--- src/rtl/cdb_arbiter_if.sv ---
// Result-offer and broadcast signals between the execution units and the
// common-data-bus arbiter.
interface cdb_arbiter_if #(
    parameter int ROB_W  = 4,
    parameter int DATA_W = 32
);
    logic              alu_valid;
    logic [ROB_W-1:0]  alu_tag;
    logic [DATA_W-1:0] alu_data;
    logic              alu_ready;

    logic              ls_valid;
    logic [ROB_W-1:0]  ls_tag;
    logic [DATA_W-1:0] ls_data;
    logic              ls_ready;

    logic              br_valid;
    logic [ROB_W-1:0]  br_tag;
    logic [DATA_W-1:0] br_data;
    logic              br_ready;

    logic              cdb_valid;
    logic [ROB_W-1:0]  cdb_rob_tag;
    logic [DATA_W-1:0] cdb_data;

    modport master (
        output alu_valid, alu_tag, alu_data,
        output ls_valid, ls_tag, ls_data,
        output br_valid, br_tag, br_data,
        input  alu_ready, ls_ready, br_ready,
        input  cdb_valid, cdb_rob_tag, cdb_data
    );

    modport slave (
        input  alu_valid, alu_tag, alu_data,
        input  ls_valid, ls_tag, ls_data,
        input  br_valid, br_tag, br_data,
        output alu_ready, ls_ready, br_ready,
        output cdb_valid, cdb_rob_tag, cdb_data
    );
endinterface

--- src/rtl/cdb_arbiter.sv ---
// Common data bus arbiter: one holding slot per execution unit, round-robin
// grant among full slots, one registered broadcast per cycle.
module cdb_slot #(
    parameter int ROB_W  = 4,
    parameter int DATA_W = 32
) (
    input  logic              clk,
    input  logic              rst,
    input  logic              ena,
    input  logic              flush,
    input  logic              valid,
    input  logic [ROB_W-1:0]  tag,
    input  logic [DATA_W-1:0] data,
    input  logic              grant,
    output logic              ready,
    output logic              full,
    output logic [ROB_W-1:0]  buf_tag,
    output logic [DATA_W-1:0] buf_data
);
    // A slot being drained this cycle can take a new result at the same edge.
    assign ready = ena & ~flush & (~full | grant);

    always_ff @(posedge clk or posedge rst) begin
        if (rst) begin
            full     <= 1'b0;
            buf_tag  <= '0;
            buf_data <= '0;
        end else if (flush) begin
            full <= 1'b0;
        end else if (ena) begin
            if (valid && ready && tag != '0) begin
                full     <= 1'b1;
                buf_tag  <= tag;
                buf_data <= data;
            end else if (grant) begin
                full <= 1'b0;
            end
        end
    end
endmodule

module cdb_arbiter #(
    parameter int ROB_W  = 4,
    parameter int DATA_W = 32
) (
    input  logic         clk,
    input  logic         rst,
    input  logic         ena,
    input  logic         flush,
    cdb_arbiter_if.slave bus
);
    localparam int NREQ = 3;

    logic [NREQ-1:0]             valid, ready, full, grant;
    logic [NREQ-1:0][ROB_W-1:0]  tag, buf_tag;
    logic [NREQ-1:0][DATA_W-1:0] data, buf_data;
    logic [1:0]                  last_winner, win, idx;
    logic                        any;

    assign valid = {bus.br_valid, bus.ls_valid, bus.alu_valid};
    assign tag   = {bus.br_tag,   bus.ls_tag,   bus.alu_tag};
    assign data  = {bus.br_data,  bus.ls_data,  bus.alu_data};

    assign bus.alu_ready = ready[0];
    assign bus.ls_ready  = ready[1];
    assign bus.br_ready  = ready[2];

    for (genvar i = 0; i < NREQ; i++) begin : g_slot
        cdb_slot #(.ROB_W(ROB_W), .DATA_W(DATA_W)) u_slot (
            .clk      (clk),
            .rst      (rst),
            .ena      (ena),
            .flush    (flush),
            .valid    (valid[i]),
            .tag      (tag[i]),
            .data     (data[i]),
            .grant    (grant[i]),
            .ready    (ready[i]),
            .full     (full[i]),
            .buf_tag  (buf_tag[i]),
            .buf_data (buf_data[i])
        );
    end

    // Round-robin: scan starting just after the previous winner.
    always_comb begin
        grant = '0;
        win   = 2'd0;
        any   = 1'b0;
        idx   = 2'd0;
        for (int k = 0; k < NREQ; k++) begin
            idx = 2'((int'(last_winner) + 1 + k) % NREQ);
            if (!any && full[idx]) begin
                grant[idx] = 1'b1;
                win        = idx;
                any        = 1'b1;
            end
        end
    end

    always_ff @(posedge clk or posedge rst) begin
        if (rst) begin
            bus.cdb_valid   <= 1'b0;
            bus.cdb_rob_tag <= '0;
            bus.cdb_data    <= '0;
            last_winner     <= 2'd2;
        end else if (flush) begin
            bus.cdb_valid   <= 1'b0;
            bus.cdb_rob_tag <= '0;
            last_winner     <= 2'd2;
        end else if (ena) begin
            if (any) begin
                bus.cdb_valid   <= 1'b1;
                bus.cdb_rob_tag <= buf_tag[win];
                bus.cdb_data    <= buf_data[win];
                last_winner     <= win;
            end else begin
                // Tag forced to zero so idle cycles never match a waiting consumer.
                bus.cdb_valid   <= 1'b0;
                bus.cdb_rob_tag <= '0;
            end
        end
    end
endmodule

--- src/flat_wrapper.sv ---
// flat-port wrapper written by rule: the top's interface ports become plain ports
module cdb_arbiter_flat 
#(
    parameter int ROB_W  = 4,
    parameter int DATA_W = 32
)
  (clk, rst, ena, flush, bus_alu_valid, bus_alu_tag, bus_alu_data, bus_ls_valid, bus_ls_tag, bus_ls_data, bus_br_valid, bus_br_tag, bus_br_data, bus_alu_ready, bus_ls_ready, bus_br_ready, bus_cdb_valid, bus_cdb_rob_tag, bus_cdb_data);
  cdb_arbiter_if #(.ROB_W(ROB_W), .DATA_W(DATA_W)) bus_i ();
  input  logic clk;
  input  logic rst;
  input  logic ena;
  input  logic flush;
  input wire logic [$bits(bus_i.alu_valid)-1:0] bus_alu_valid;
  input wire logic [$bits(bus_i.alu_tag)-1:0] bus_alu_tag;
  input wire logic [$bits(bus_i.alu_data)-1:0] bus_alu_data;
  input wire logic [$bits(bus_i.ls_valid)-1:0] bus_ls_valid;
  input wire logic [$bits(bus_i.ls_tag)-1:0] bus_ls_tag;
  input wire logic [$bits(bus_i.ls_data)-1:0] bus_ls_data;
  input wire logic [$bits(bus_i.br_valid)-1:0] bus_br_valid;
  input wire logic [$bits(bus_i.br_tag)-1:0] bus_br_tag;
  input wire logic [$bits(bus_i.br_data)-1:0] bus_br_data;
  output wire logic [$bits(bus_i.alu_ready)-1:0] bus_alu_ready;
  output wire logic [$bits(bus_i.ls_ready)-1:0] bus_ls_ready;
  output wire logic [$bits(bus_i.br_ready)-1:0] bus_br_ready;
  output wire logic [$bits(bus_i.cdb_valid)-1:0] bus_cdb_valid;
  output wire logic [$bits(bus_i.cdb_rob_tag)-1:0] bus_cdb_rob_tag;
  output wire logic [$bits(bus_i.cdb_data)-1:0] bus_cdb_data;
  assign bus_i.alu_valid = bus_alu_valid;
  assign bus_i.alu_tag = bus_alu_tag;
  assign bus_i.alu_data = bus_alu_data;
  assign bus_i.ls_valid = bus_ls_valid;
  assign bus_i.ls_tag = bus_ls_tag;
  assign bus_i.ls_data = bus_ls_data;
  assign bus_i.br_valid = bus_br_valid;
  assign bus_i.br_tag = bus_br_tag;
  assign bus_i.br_data = bus_br_data;
  assign bus_alu_ready = bus_i.alu_ready;
  assign bus_ls_ready = bus_i.ls_ready;
  assign bus_br_ready = bus_i.br_ready;
  assign bus_cdb_valid = bus_i.cdb_valid;
  assign bus_cdb_rob_tag = bus_i.cdb_rob_tag;
  assign bus_cdb_data = bus_i.cdb_data;
  cdb_arbiter #(.ROB_W(ROB_W), .DATA_W(DATA_W)) u_core (.clk(clk), .rst(rst), .ena(ena), .flush(flush), .bus(bus_i));
endmodule
--- config.mk ---
export PLATFORM = ihp-sg13g2
export DESIGN_NAME = cdb_arbiter_flat
export DESIGN_NICKNAME = d
export VERILOG_FILES = /design/src/rtl/cdb_arbiter_if.sv /design/src/rtl/cdb_arbiter.sv /design/src/flat_wrapper.sv
export SDC_FILE = /design/constraint.sdc
export NUM_CORES = 1
export LEC_CHECK = 0
export ABC_CLOCK_PERIOD_IN_PS = 4200
export BUFFER_PORTS_ARGS = -buffer_cell sg13g2_buf_2
export CORE_ASPECT_RATIO = 0.9
export CORE_UTILIZATION = 45
export CTS_CLUSTER_DIAMETER = 40
export DETAILED_ROUTE_END_ITERATION = 12
export PLACE_DENSITY_LB_ADDON = 0.3
export RECOVER_POWER = 25
export SYNTH_ARGS = -nofsm -noshare
export SYNTH_HDL_FRONTEND = slang
export SYNTH_SLANG_ARGS = --single-unit
--- constraint.sdc ---
create_clock -name clk -period 4.2 [get_ports clk]
set_input_delay 0.42 -clock clk [delete_from_list [all_inputs] [get_ports clk]]
set_output_delay 0.42 -clock clk [all_outputs]
set_load 0.02 [all_outputs]
==> impl_metrics.ini, run 1 <==
[run_status]
status = finished, violations left
violations = fanout limit

[route]
wl_per_cell_um = 32.08
num_vias = 4810
wl_um = 25340
drc_errors = 0
ant_nets = 0
first_iter_violations = 327
firstDrtPassIters = 4
detail_route.vias_per_cell = 6.089

[timing]
rsz0062_at_grt = false
fmax_mhz = 510.7
skew_ns = 0.007776
slew_violations = 0
slew_headroom_pct = 76.97
fin_crit_sh_pct = 46.63
hold_viol_final = 0
hold_slack_ns = 0.2368
fanout_violations = 1
setup_tns_ns = 0
worstMarginPinSlew_ns = 0.5774
setup_viol = 0
period_needed_ns = 1.958

[synthesis]
syn-num-nets = 667
syn_inst = 552
ys_ff_latch = 150
yosysSeqAreaShare_pct = 60.69
netlist_area_sq_um = 12110
synth_cell_types = 28
avgSynthCellArea_sq_um = 21.93
yosysWarnings = 1

[floorplan]
die_h_um = 190.6
die_area_sq_um = 39630
die_x_um = 207.9
nWellTaps = 0
io_pins = 155
core_sq_um = 26050
initial_utilization_pct = 46.47
core.rowCount = 40

[grt]
grt_pass1_vias = 5311
grt_pass1_wl_um = 38380
antenna_found_initial = 0
grt_use_total_pct = 8.625
gr-total-overflow = 0
grt_max_degree = 17

[pwr]
p_per_area_nw_per_um2 = 308.9
finalPower_uw = 4612
peakVddDrop_mv = 3.185
p_leak_uw = 0.8123

[clock_tree]
h-tree-depth = 5
cts_hold_buf = 0
cts_root_buffer = buf_8
cts_resized = 0
cts_buffers = 49
cts_tree = built
cts_sinks = 150
postCtsSetupBuffers = 0
cts_max_path_buffers = 3
cts.clk_slew.worst_paths_ns = 0.03
clkLatencyLatePin_ns = 0.37

[place]
port_buffers = 154
place_congestion = 0.5207
hpwl_um = 19810

[final_layout]
num_antenna_cells = 0
fin_nets = 897
syn2layout_area_growth_pct = 23.30
nFillCells = 1348
drive_gt1_share_pct = 25.95

[worst_setup_path]
critPathCaptureType = register
crit_path_start_kind = register
critPathKind = register to register
required_ns = 4.45
critPathArrivalTime_ns = 2.21
cp_max_fo = 8

[worst_hold_path]
hp-class = primary input to register

[run]
maxCapViolations = 0
==> critical path: stages, from the launching register on <==
cell and delay [ns]:
dfrbpq_1 0.23, and2_1 0.14, o21ai_1 0.07, nor2b_1 0.10
a21oi_1 0.46, buf_1 0.34, buf_1 0.27, mux2_1 0.22
==> area by class of cell <==
type,count,area [sq um],share of cell area (%)
Sequential cell,150,7348,49.22
Multi-Input combinational cell,351,4093,27.42
Timing Repair Buffer,219,1869,12.52
Clock buffer,49,1504,10.08
Inverter,11,59.88,0.4011
Clock inverter,10,54.43,0.3646
==> synth_stat cells, drive strengths merged <==
cell type,count,share of area (%)
a21o,1,0.10
a21oi,8,0.60
a221oi,1,0.12
a22oi,6,0.54
and2,1,0.075
and4,1,0.12
buf,40,4.9
dfrbpq,150,61
inv,11,0.49
mux2,104,16
nand2,41,2.5
nand2b,3,0.22
nand3,3,0.22
nand3b,3,0.31
nor2,11,0.66
nor2b,6,0.54
nor3,3,0.28
nor4,2,0.18
o21ai,118,8.8
or2,37,2.8
or3,1,0.10
or4,1,0.12
==> metal layers <==
layer | vias to the layer above | GRT usage [%] | routed length (um)
Metal2 | 2232 | 21.07 | 13350
Metal4 | 0 | 0.06634 | 508
Metal5 | - | 0 | 0
Metal1 | 2507 | - | -
Metal3 | 71 | 14.01 | 11490
==> kinds of logic after synthesis <==
family	count (synthesis)	share of synthesized area, %
flops	150	60.69
buf+inv	51	5.440
compound gates	134	10.20
mux	104	15.59
simple gates	113	8.077
==> worst paths after layout <==
check,from,endpoint,slack [ns],cells after the start
hold reg to reg,u_core.bus.cdb_data[2],u_core.bus.cdb_data[2],0.28,2
hold / removal,bus_alu_data[31],u_core.g_slot[0].u_slot.buf_data[31],0.24,2
setup reg to reg,u_core.last_winner[0],u_core.g_slot[0].u_slot.buf_data[15],2.24,7
max in group asynchronous,rst,u_core.g_slot[0].u_slot.buf_data[20],2.85,6
setup / recovery,u_core.last_winner[0],u_core.g_slot[0].u_slot.buf_data[15],2.24,7
min in group asynchronous,rst,u_core.bus.cdb_data[0],0.32,2
==> flip-flops by register name, summed over array words and instances, names as in the netlist <==
signal and cells:
u_core.bus.cdb_rob_tag 4, u_core.g_slot.u_slot.buf_tag 12, u_core.g_slot.u_slot.buf_data 96, u_core.last_winner 2, u_core.g_slot.u_slot.full 3, u_core.bus.cdb_valid 1, u_core.bus.cdb_data 32
==> cell usage in the layout, fill, tap and decap left out, drive strengths merged <==
| cell | synthesis | final |
|---|---|---|
| nor3 | 3 | 3 |
| o21ai | 118 | 118 |
| or3 | 1 | 1 |
| a221oi | 1 | 1 |
| and2 | 1 | 1 |
| a21o | 1 | 1 |
| nand3b | 3 | 3 |
| dfrbpq | 150 | 150 |
| nand3 | 3 | 3 |
| a21oi | 8 | 8 |
| buf | 40 | 268 |
| nor2b | 6 | 6 |
| inv | 11 | 21 |
| a22oi | 6 | 6 |
| nand2b | 3 | 3 |
| or4 | 1 | 1 |
| and4 | 1 | 1 |
| nor2 | 11 | 11 |
| nand2 | 41 | 41 |
| mux2 | 104 | 104 |
| nor4 | 2 | 2 |
| or2 | 37 | 37 |
==> power breakdown <==
group / internal, uW / total (uW) / switching (uW)
logic: 259 / 520 / 260
clock network: 1140 / 1630 / 496
registers: 2340 / 2460 / 119
total: 3740 / 4610 / 875
==> per-stage QoR <==
stage          util (%)  setup slack [ns]  instance area, sq um  instances
2_1_floorplan         -             1.016                 12110        552
3_3_place_gp      51.34             2.017                 13380        731
3_5_place_dp      51.34             1.967                 13380        731
4_1_cts           57.33             2.230                 14940        790
5_1_grt           57.30             2.085                 14930        790
6_report          57.30             2.242                 14930        790
No activity file was read; power rests on OpenSTA's default activity.
==> run 2, diff against run 1 <==
ABC_AREA = 1   (was unset)
ABC_CLOCK_PERIOD_IN_PS = 2000   (was 4200)
clock period = 2 ns   (was 4.2 ns; I/O delays follow)
==> run 2 against run 1 <==
Against the previous run:
- wire length grew 22%
- core utilization grew 3.2 points
- cell area grew 20%
- largest cell class unchanged
- worst setup slack lost 2.1 ns
- hold slack lost 0.22 ns
- register-to-register slack lost 2.1 ns
- clock skew shrank 0.0036 ns
- non-clock buffer count grew 127
- critical endpoint is now bus_alu_ready
- sequential share of layout area shrank 8.2 points
- the run still ends with fanout limit unresolved
- first-iteration DRC count grew 5.2%
- highest routed layer is now Metal5
- power grew 130%
==> impl_metrics.ini, run 2 <==
[run_status]
status = finished, violations left
violations = fanout limit

[timing]
fmax_mhz = 528.1
fin_crit_sh_pct = 94.67
setup_viol = 0
slew_headroom_pct = 85.49
slew_violations = 0
fanout_violations = 1
skew_ns = 0.004226
hold_slack_ns = 0.01533
rsz0062_at_grt = false
worstMarginPinSlew_ns = 0.3637
setup_tns_ns = 0
hold_viol_final = 0
period_needed_ns = 1.893

[final_layout]
drive_gt1_share_pct = 18.80
nFillCells = 1606
final_cell_mix = 333 x nand2_1, 160 x buf_2, 148 x dfrbpq_1
largest_reg_flops = 96
regMostFlops = u_core.g_slot.u_slot.buf_data
num_antenna_cells = 0
reg_top3 = u_core.g_slot.u_slot.buf_data x96, u_core.bus.cdb_data x32, u_core.g_slot.u_slot.buf_tag x12
syn2layout_area_growth_pct = 32.03
final_common_cell = nand2_1
fin_nets = 1357

[pwr]
swShare_pct = 22.27
clkPwrFrac_pct = 32.0
p_seq_share_pct = 50.6
p_leak_uw = 0.8535
peakVddDrop_mv = 10.36
p_switching_uw = 2391
p_int_uw = 8344
p_per_area_nw_per_um2 = 598.8
p_comb_share_pct = 17.3

[grt]
grt_max_degree = 17
antenna_found_initial = 0
grt_pass1_vias = 7315
grt_use_total_pct = 9.537
grt_pass1_wl_um = 47540
gr-total-overflow = 0

[synthesis]
yosys.area.top_type_share_pct = 54.12
yosys-top-cells-count = 333 x nand2_1, 150 x dfrbpq_1, 63 x nand3_1
yosys.area_share.simple_pct = 34.26
syn_inst = 906
yosysSeqAreaShare_pct = 54.12
syn-num-nets = 1021
synthXorXnorAreaFrac_pct = 0
synthFlopType = dfrbpq_1
yosys-top-cells-area = dfrbpq_1 54%, nand2_1 18%, nand3_1 4.2%, nand4_1 3.0%, a21oi_1 2.4%
netlist_area_sq_um = 13580
avgSynthCellArea_sq_um = 14.99
ys_ff_latch = 150
muxShareOfSynthArea_pct = 0
synth_compound_area_share_pct = 4.436
synth_comb_area_leader = simple AND/OR/NAND/NOR gates
synth_area_leader_cell = dfrbpq_1
yosysWarnings = 1
yosysMostFrequentCell = nand2_1
synth_cell_types = 22

[place]
place_congestion = 0.5110
port_buffers = 154
hpwl_um = 24180

[worst_setup_path]
slowest_stage = dfrbpq_2
crit_path_start_kind = register
critPathArrivalTime_ns = 1.69
cp_num_buf_inv = 3
crit_family = simple AND/OR/NAND/NOR gates
critPathKind = register to output pin
cp_max_fo = 7
cp_slowest_stage_delay_ns = 0.21
crit_chain = nand2_2, buf_1, nand2_2, o21ai_1, nand3_1, nand3_1, and2_2, buf_2, buf_2
required_ns = 1.80
critPathCaptureType = output pin

[route]
dr_wl_metal3_um = 14680
firstDrtPassIters = 4
wl_um = 30950
ant_nets = 0
wl_metal4_um = 728
drc_errors = 0
num_vias = 6832
top_layer = Metal5
wl_per_cell_um = 24.76
detail_route.vias_per_cell = 5.466
wl_metal2_um = 15530
first_iter_violations = 344

[clock_tree]
cts_sinks = 150
cts_root_buffer = buf_8
clkLatencyLatePin_ns = 0.37
cts_max_path_buffers = 3
h-tree-depth = 5
cts.clk_slew.worst_paths_ns = 0.03
cts_tree = built
cts_buffers = 49

[floorplan]
initial_utilization_pct = 45.80
core.rowCount = 43
core_sq_um = 29650
io_pins = 155
nWellTaps = 0
die_h_um = 199.8
die_x_um = 218.1
die_area_sq_um = 43580

[run]
maxCapViolations = 0

[worst_hold_path]
hp-class = primary input to register
run 2: cell types whose count changed after synthesis, moves of 31 or more:
cell and change:
o21ai_1 -89, nand2_1 +292, or2_1 -37, nand2b_1 +31, nand4_1 +37, inv_1 +46, nand3_1 +60, mux2_1 -104
run 2: final timing paths:
path                                                    start                              endpoint  slack (ns)  cells past startpoint
setup / recovery                        u_core.last_winner[1]                         bus_alu_ready        0.11                      9
hold / removal                                 bus_ls_data[0]   u_core.g_slot[1].u_slot.buf_data[0]        0.02                      3
setup reg to reg                        u_core.last_winner[1]  u_core.g_slot[0].u_slot.buf_data[14]        0.19                     12
hold reg to reg            u_core.g_slot[0].u_slot.buf_tag[1]    u_core.g_slot[0].u_slot.buf_tag[1]        0.28                      2
max in group asynchronous                                 rst  u_core.g_slot[1].u_slot.buf_data[27]        1.06                      5
min in group asynchronous                                 rst  u_core.g_slot[2].u_slot.buf_data[18]        0.22                      2
run 2: layout make-up:
class                      instances  area (sq um)  area share, %
multi-input combinational        637          5260          29.34
clock inverter                    10         54.43         0.3036
sequential                       150          7352          41.01
inverter                          58         317.5          1.771
timing repair buffer             346          3440          19.19
clock buffer                      49          1504          8.390
run 2: cell families (layout without fill, tap and decap cells):
| logic type | count (synthesis) | after routing |
|---|---|---|
| simple gates | 571 | 571 |
| compound gates | 66 | 66 |
| flops | 150 | 150 |
| buf+inv | 119 | 463 |
run 2: layer usage:
metal	track usage, %	up-vias
Metal1	-	3692
Metal2	22.26	3030
Metal3	16.50	107
Metal4	0	3
Metal5	0	-
run 2: what timing repair did:
action	CTS	global route
endpoints found under the hold margin	52	13
gates cloned	0	0
pin swaps	0	1
setup buffers	1	7
gates resized for setup	3	3
hold buffers	53	13
endpoints found under the setup margin	2	2
run 2: worst register-to-register path: cells and delay by family, from the launching register on:
family,cells,stage delay (ns)
simple gates,8,0.90
buf+inv,3,0.39
flops,1,0.21
compound gates,1,0.20
run 2: power groups by stage:
stage / registers [uW] / clock network [uW] / logic (uW)
floorplan: 5560 / 0 / 1000
global placement: 5470 / 0 / 1750
detailed placement: 5470 / 0 / 1780
CTS: 5440 / 3460 / 1860
global route: 5510 / 3610 / 2080
finish: 5430 / 3440 / 1860
run 2: per-stage QoR:
stage	instances	util [%]	setup slack (ns)	power [uW]	area [sq um]
2_1_floorplan	906	-	0.2879	6561	13580
3_3_place_gp	1118	51.38	0.2603	7220	15230
3_5_place_dp	1118	51.38	0.1463	7245	15230
4_1_cts	1230	59.57	0.03543	10760	17660
5_1_grt	1250	60.47	0.004855	11200	17930
6_report	1250	60.47	0.1065	10740	17930
==> run 3, diff against run 2 <==
ABC_AREA = unset   (was 1)
==> run 3 against run 2 <==
Against the previous run:
- the run still ends with fanout limit unresolved
- clock skew barely moved
- wire length fell by 15%
- combinational power fell by 39%
- count of clock-buffer cells in the layout did not move
- power fell by 9.4%
- sequential share of layout area rose by 6.6 points
- first-iteration DRC count fell by 22%
- core utilization fell by 1.2 points
- sequential power fell by 4.8%
==> impl_metrics.ini, run 3 (synthesis results as in run 1) <==
[worst_setup_path]
critPathArrivalTime_ns = 1.85
required_ns = 2.23
cp_max_fo = 8
cp_num_buf_inv = 3
slowest_stage = buf_1
cp_slowest_stage_delay_ns = 0.26
crit_top_cell = buf_1
crit_chain = buf_1, and2_1, a221oi_1, buf_1, buf_1, or2_1, o21ai_1, o21ai_1
crit_family = buffers and inverters
critPathKind = register to register
crit_path_start_kind = register
critPathCaptureType = register

[timing]
worstMarginPinSlew_ns = 0.3144
setup_tns_ns = 0
fanout_violations = 1
fin_crit_sh_pct = 80.82
setup_viol = 0
slew_headroom_pct = 87.46
period_needed_ns = 1.616
fmax_mhz = 618.6
hold_viol_final = 0
rsz0062_at_grt = false
skew_ns = 0.004691
slew_violations = 0

[pwr]
p_leak_uw = 0.7929
p_per_area_nw_per_um2 = 629.6
peakVddDrop_mv = 8.872

[clock_tree]
cts_hold_buf = 3
cts_root_buffer = buf_8
cts_max_path_buffers = 3
h-tree-depth = 5
cts.clk_slew.worst_paths_ns = 0.03
postCtsSetupBuffers = 0
clkLatencyLatePin_ns = 0.37
cts_buffers = 49
cts_tree = built
cts_sinks = 150
cts_resized = 0

[grt]
grt_pass1_vias = 5430
grt_max_degree = 17
antenna_found_initial = 0
grt_pass1_wl_um = 39250
gr-total-overflow = 0
grt_use_total_pct = 8.808

[final_layout]
fin_nets = 935
final_common_cell = buf_2
num_antenna_cells = 0
regMostFlops = u_core.g_slot.u_slot.buf_data
final_cell_mix = 159 x buf_2, 150 x dfrbpq_1, 118 x o21ai_1
largest_reg_flops = 96
drive_gt1_share_pct = 25.85
layout.cells.non_filler = 828
reg_top3 = u_core.g_slot.u_slot.buf_data x96, u_core.bus.cdb_data x32, u_core.g_slot.u_slot.buf_tag x12
syn2layout_area_growth_pct = 27.56

[floorplan]
nWellTaps = 0
core.rowCount = 40
io_pins = 155
initial_utilization_pct = 46.47
die_area_sq_um = 39630
die_x_um = 207.9
core_sq_um = 26050
die_h_um = 190.6

[route]
num_vias = 4958
detail_route.vias_per_cell = 5.988
ant_nets = 0
wl_per_cell_um = 31.64
first_iter_violations = 267
drc_errors = 0
wl_um = 26200
firstDrtPassIters = 4

[place]
place_congestion = 0.5405
hpwl_um = 20360
port_buffers = 154
dp_cells = 746

[run]
maxCapViolations = 0

[run_status]
status = finished, violations left
violations = fanout limit

[worst_hold_path]
hp-class = primary input to register
[run 3: cell count changes in the layout (fill, tap and decap cells not counted), moves of 37 or more]
cell           previous run  this run
inv_1                    67        21
or2_1                     0        37
nand2_1                 333        41
dlygate4sd3_1            66        23
mux2_1                    0       104
nand4_1                  37         0
o21ai_1                  29       118
buf_1                   117        73
nand3_1                  63         3
[run 3: final cells by class]
class | count | area, sq um
clock buffer | 49 | 1504
clock inverter | 10 | 54.43
fill | 1299 | 10610
inverter | 11 | 59.88
multi-input combinational | 351 | 4101
sequential | 150 | 7348
timing repair buffer | 257 | 2377
[run 3: metal layers]
| metal | track usage, % | routed length, um | vias up |
|---|---|---|---|
| Metal5 | 0 | 0 | - |
| Metal4 | 0.1659 | 555 | 0 |
| Metal3 | 14.22 | 11440 | 97 |
| Metal2 | 21.53 | 14200 | 2266 |
| Metal1 | - | - | 2595 |
[run 3: path summary, 6_finish.rpt]
kind                                        startpoint                              endpoint  slack (ns)  cells after the start
worst max-delay path             u_core.last_winner[1]               u_core.bus.cdb_data[16]        0.38                      8
worst min-delay path                   bus_ls_data[14]  u_core.g_slot[1].u_slot.buf_data[14]        0.03                      2
worst max register to register   u_core.last_winner[1]               u_core.bus.cdb_data[16]        0.38                      8
worst min register to register  u_core.bus.cdb_data[2]                u_core.bus.cdb_data[2]        0.28                      2
max in group asynchronous                          rst   u_core.g_slot[2].u_slot.buf_data[8]        1.02                      5
min in group asynchronous                          rst  u_core.g_slot[2].u_slot.buf_data[25]        0.38                      3
[run 3: report_power, final]
part | switching [uW] | total (uW) | internal [uW]
clock network | 1040 | 3420 | 2380
logic | 558 | 1130 | 576
registers | 252 | 5170 | 4920
total | 1850 | 9720 | 7880
[run 3: per-stage QoR]
stage / utilization, % / instance area, sq um / worst slack [ns] / hold slack (ns) / power (uW)
after global routing: 59.28 / 15440 / 0.2420 / -0.005492 / 10060
after floorplan: - / 12110 / 0.2879 / 0.2792 / 5847
final: 59.28 / 15440 / 0.3835 / 0.02682 / 9724
after global placement: 51.90 / 13520 / 0.5295 / 0.2750 / 6268
after detailed placement: 51.90 / 13520 / 0.4147 / 0.2784 / 6314
after CTS: 58.07 / 15130 / 0.3915 / 0.00001618 / 9739
[run 3: worst register-to-register path: stages, from the launching register on]
cell and delay (ns):
dfrbpq_1 0.20, buf_1 0.14, and2_1 0.13, a221oi_1 0.23, buf_1 0.26, buf_1 0.23, or2_1 0.13, o21ai_1 0.07
o21ai_1 0.11
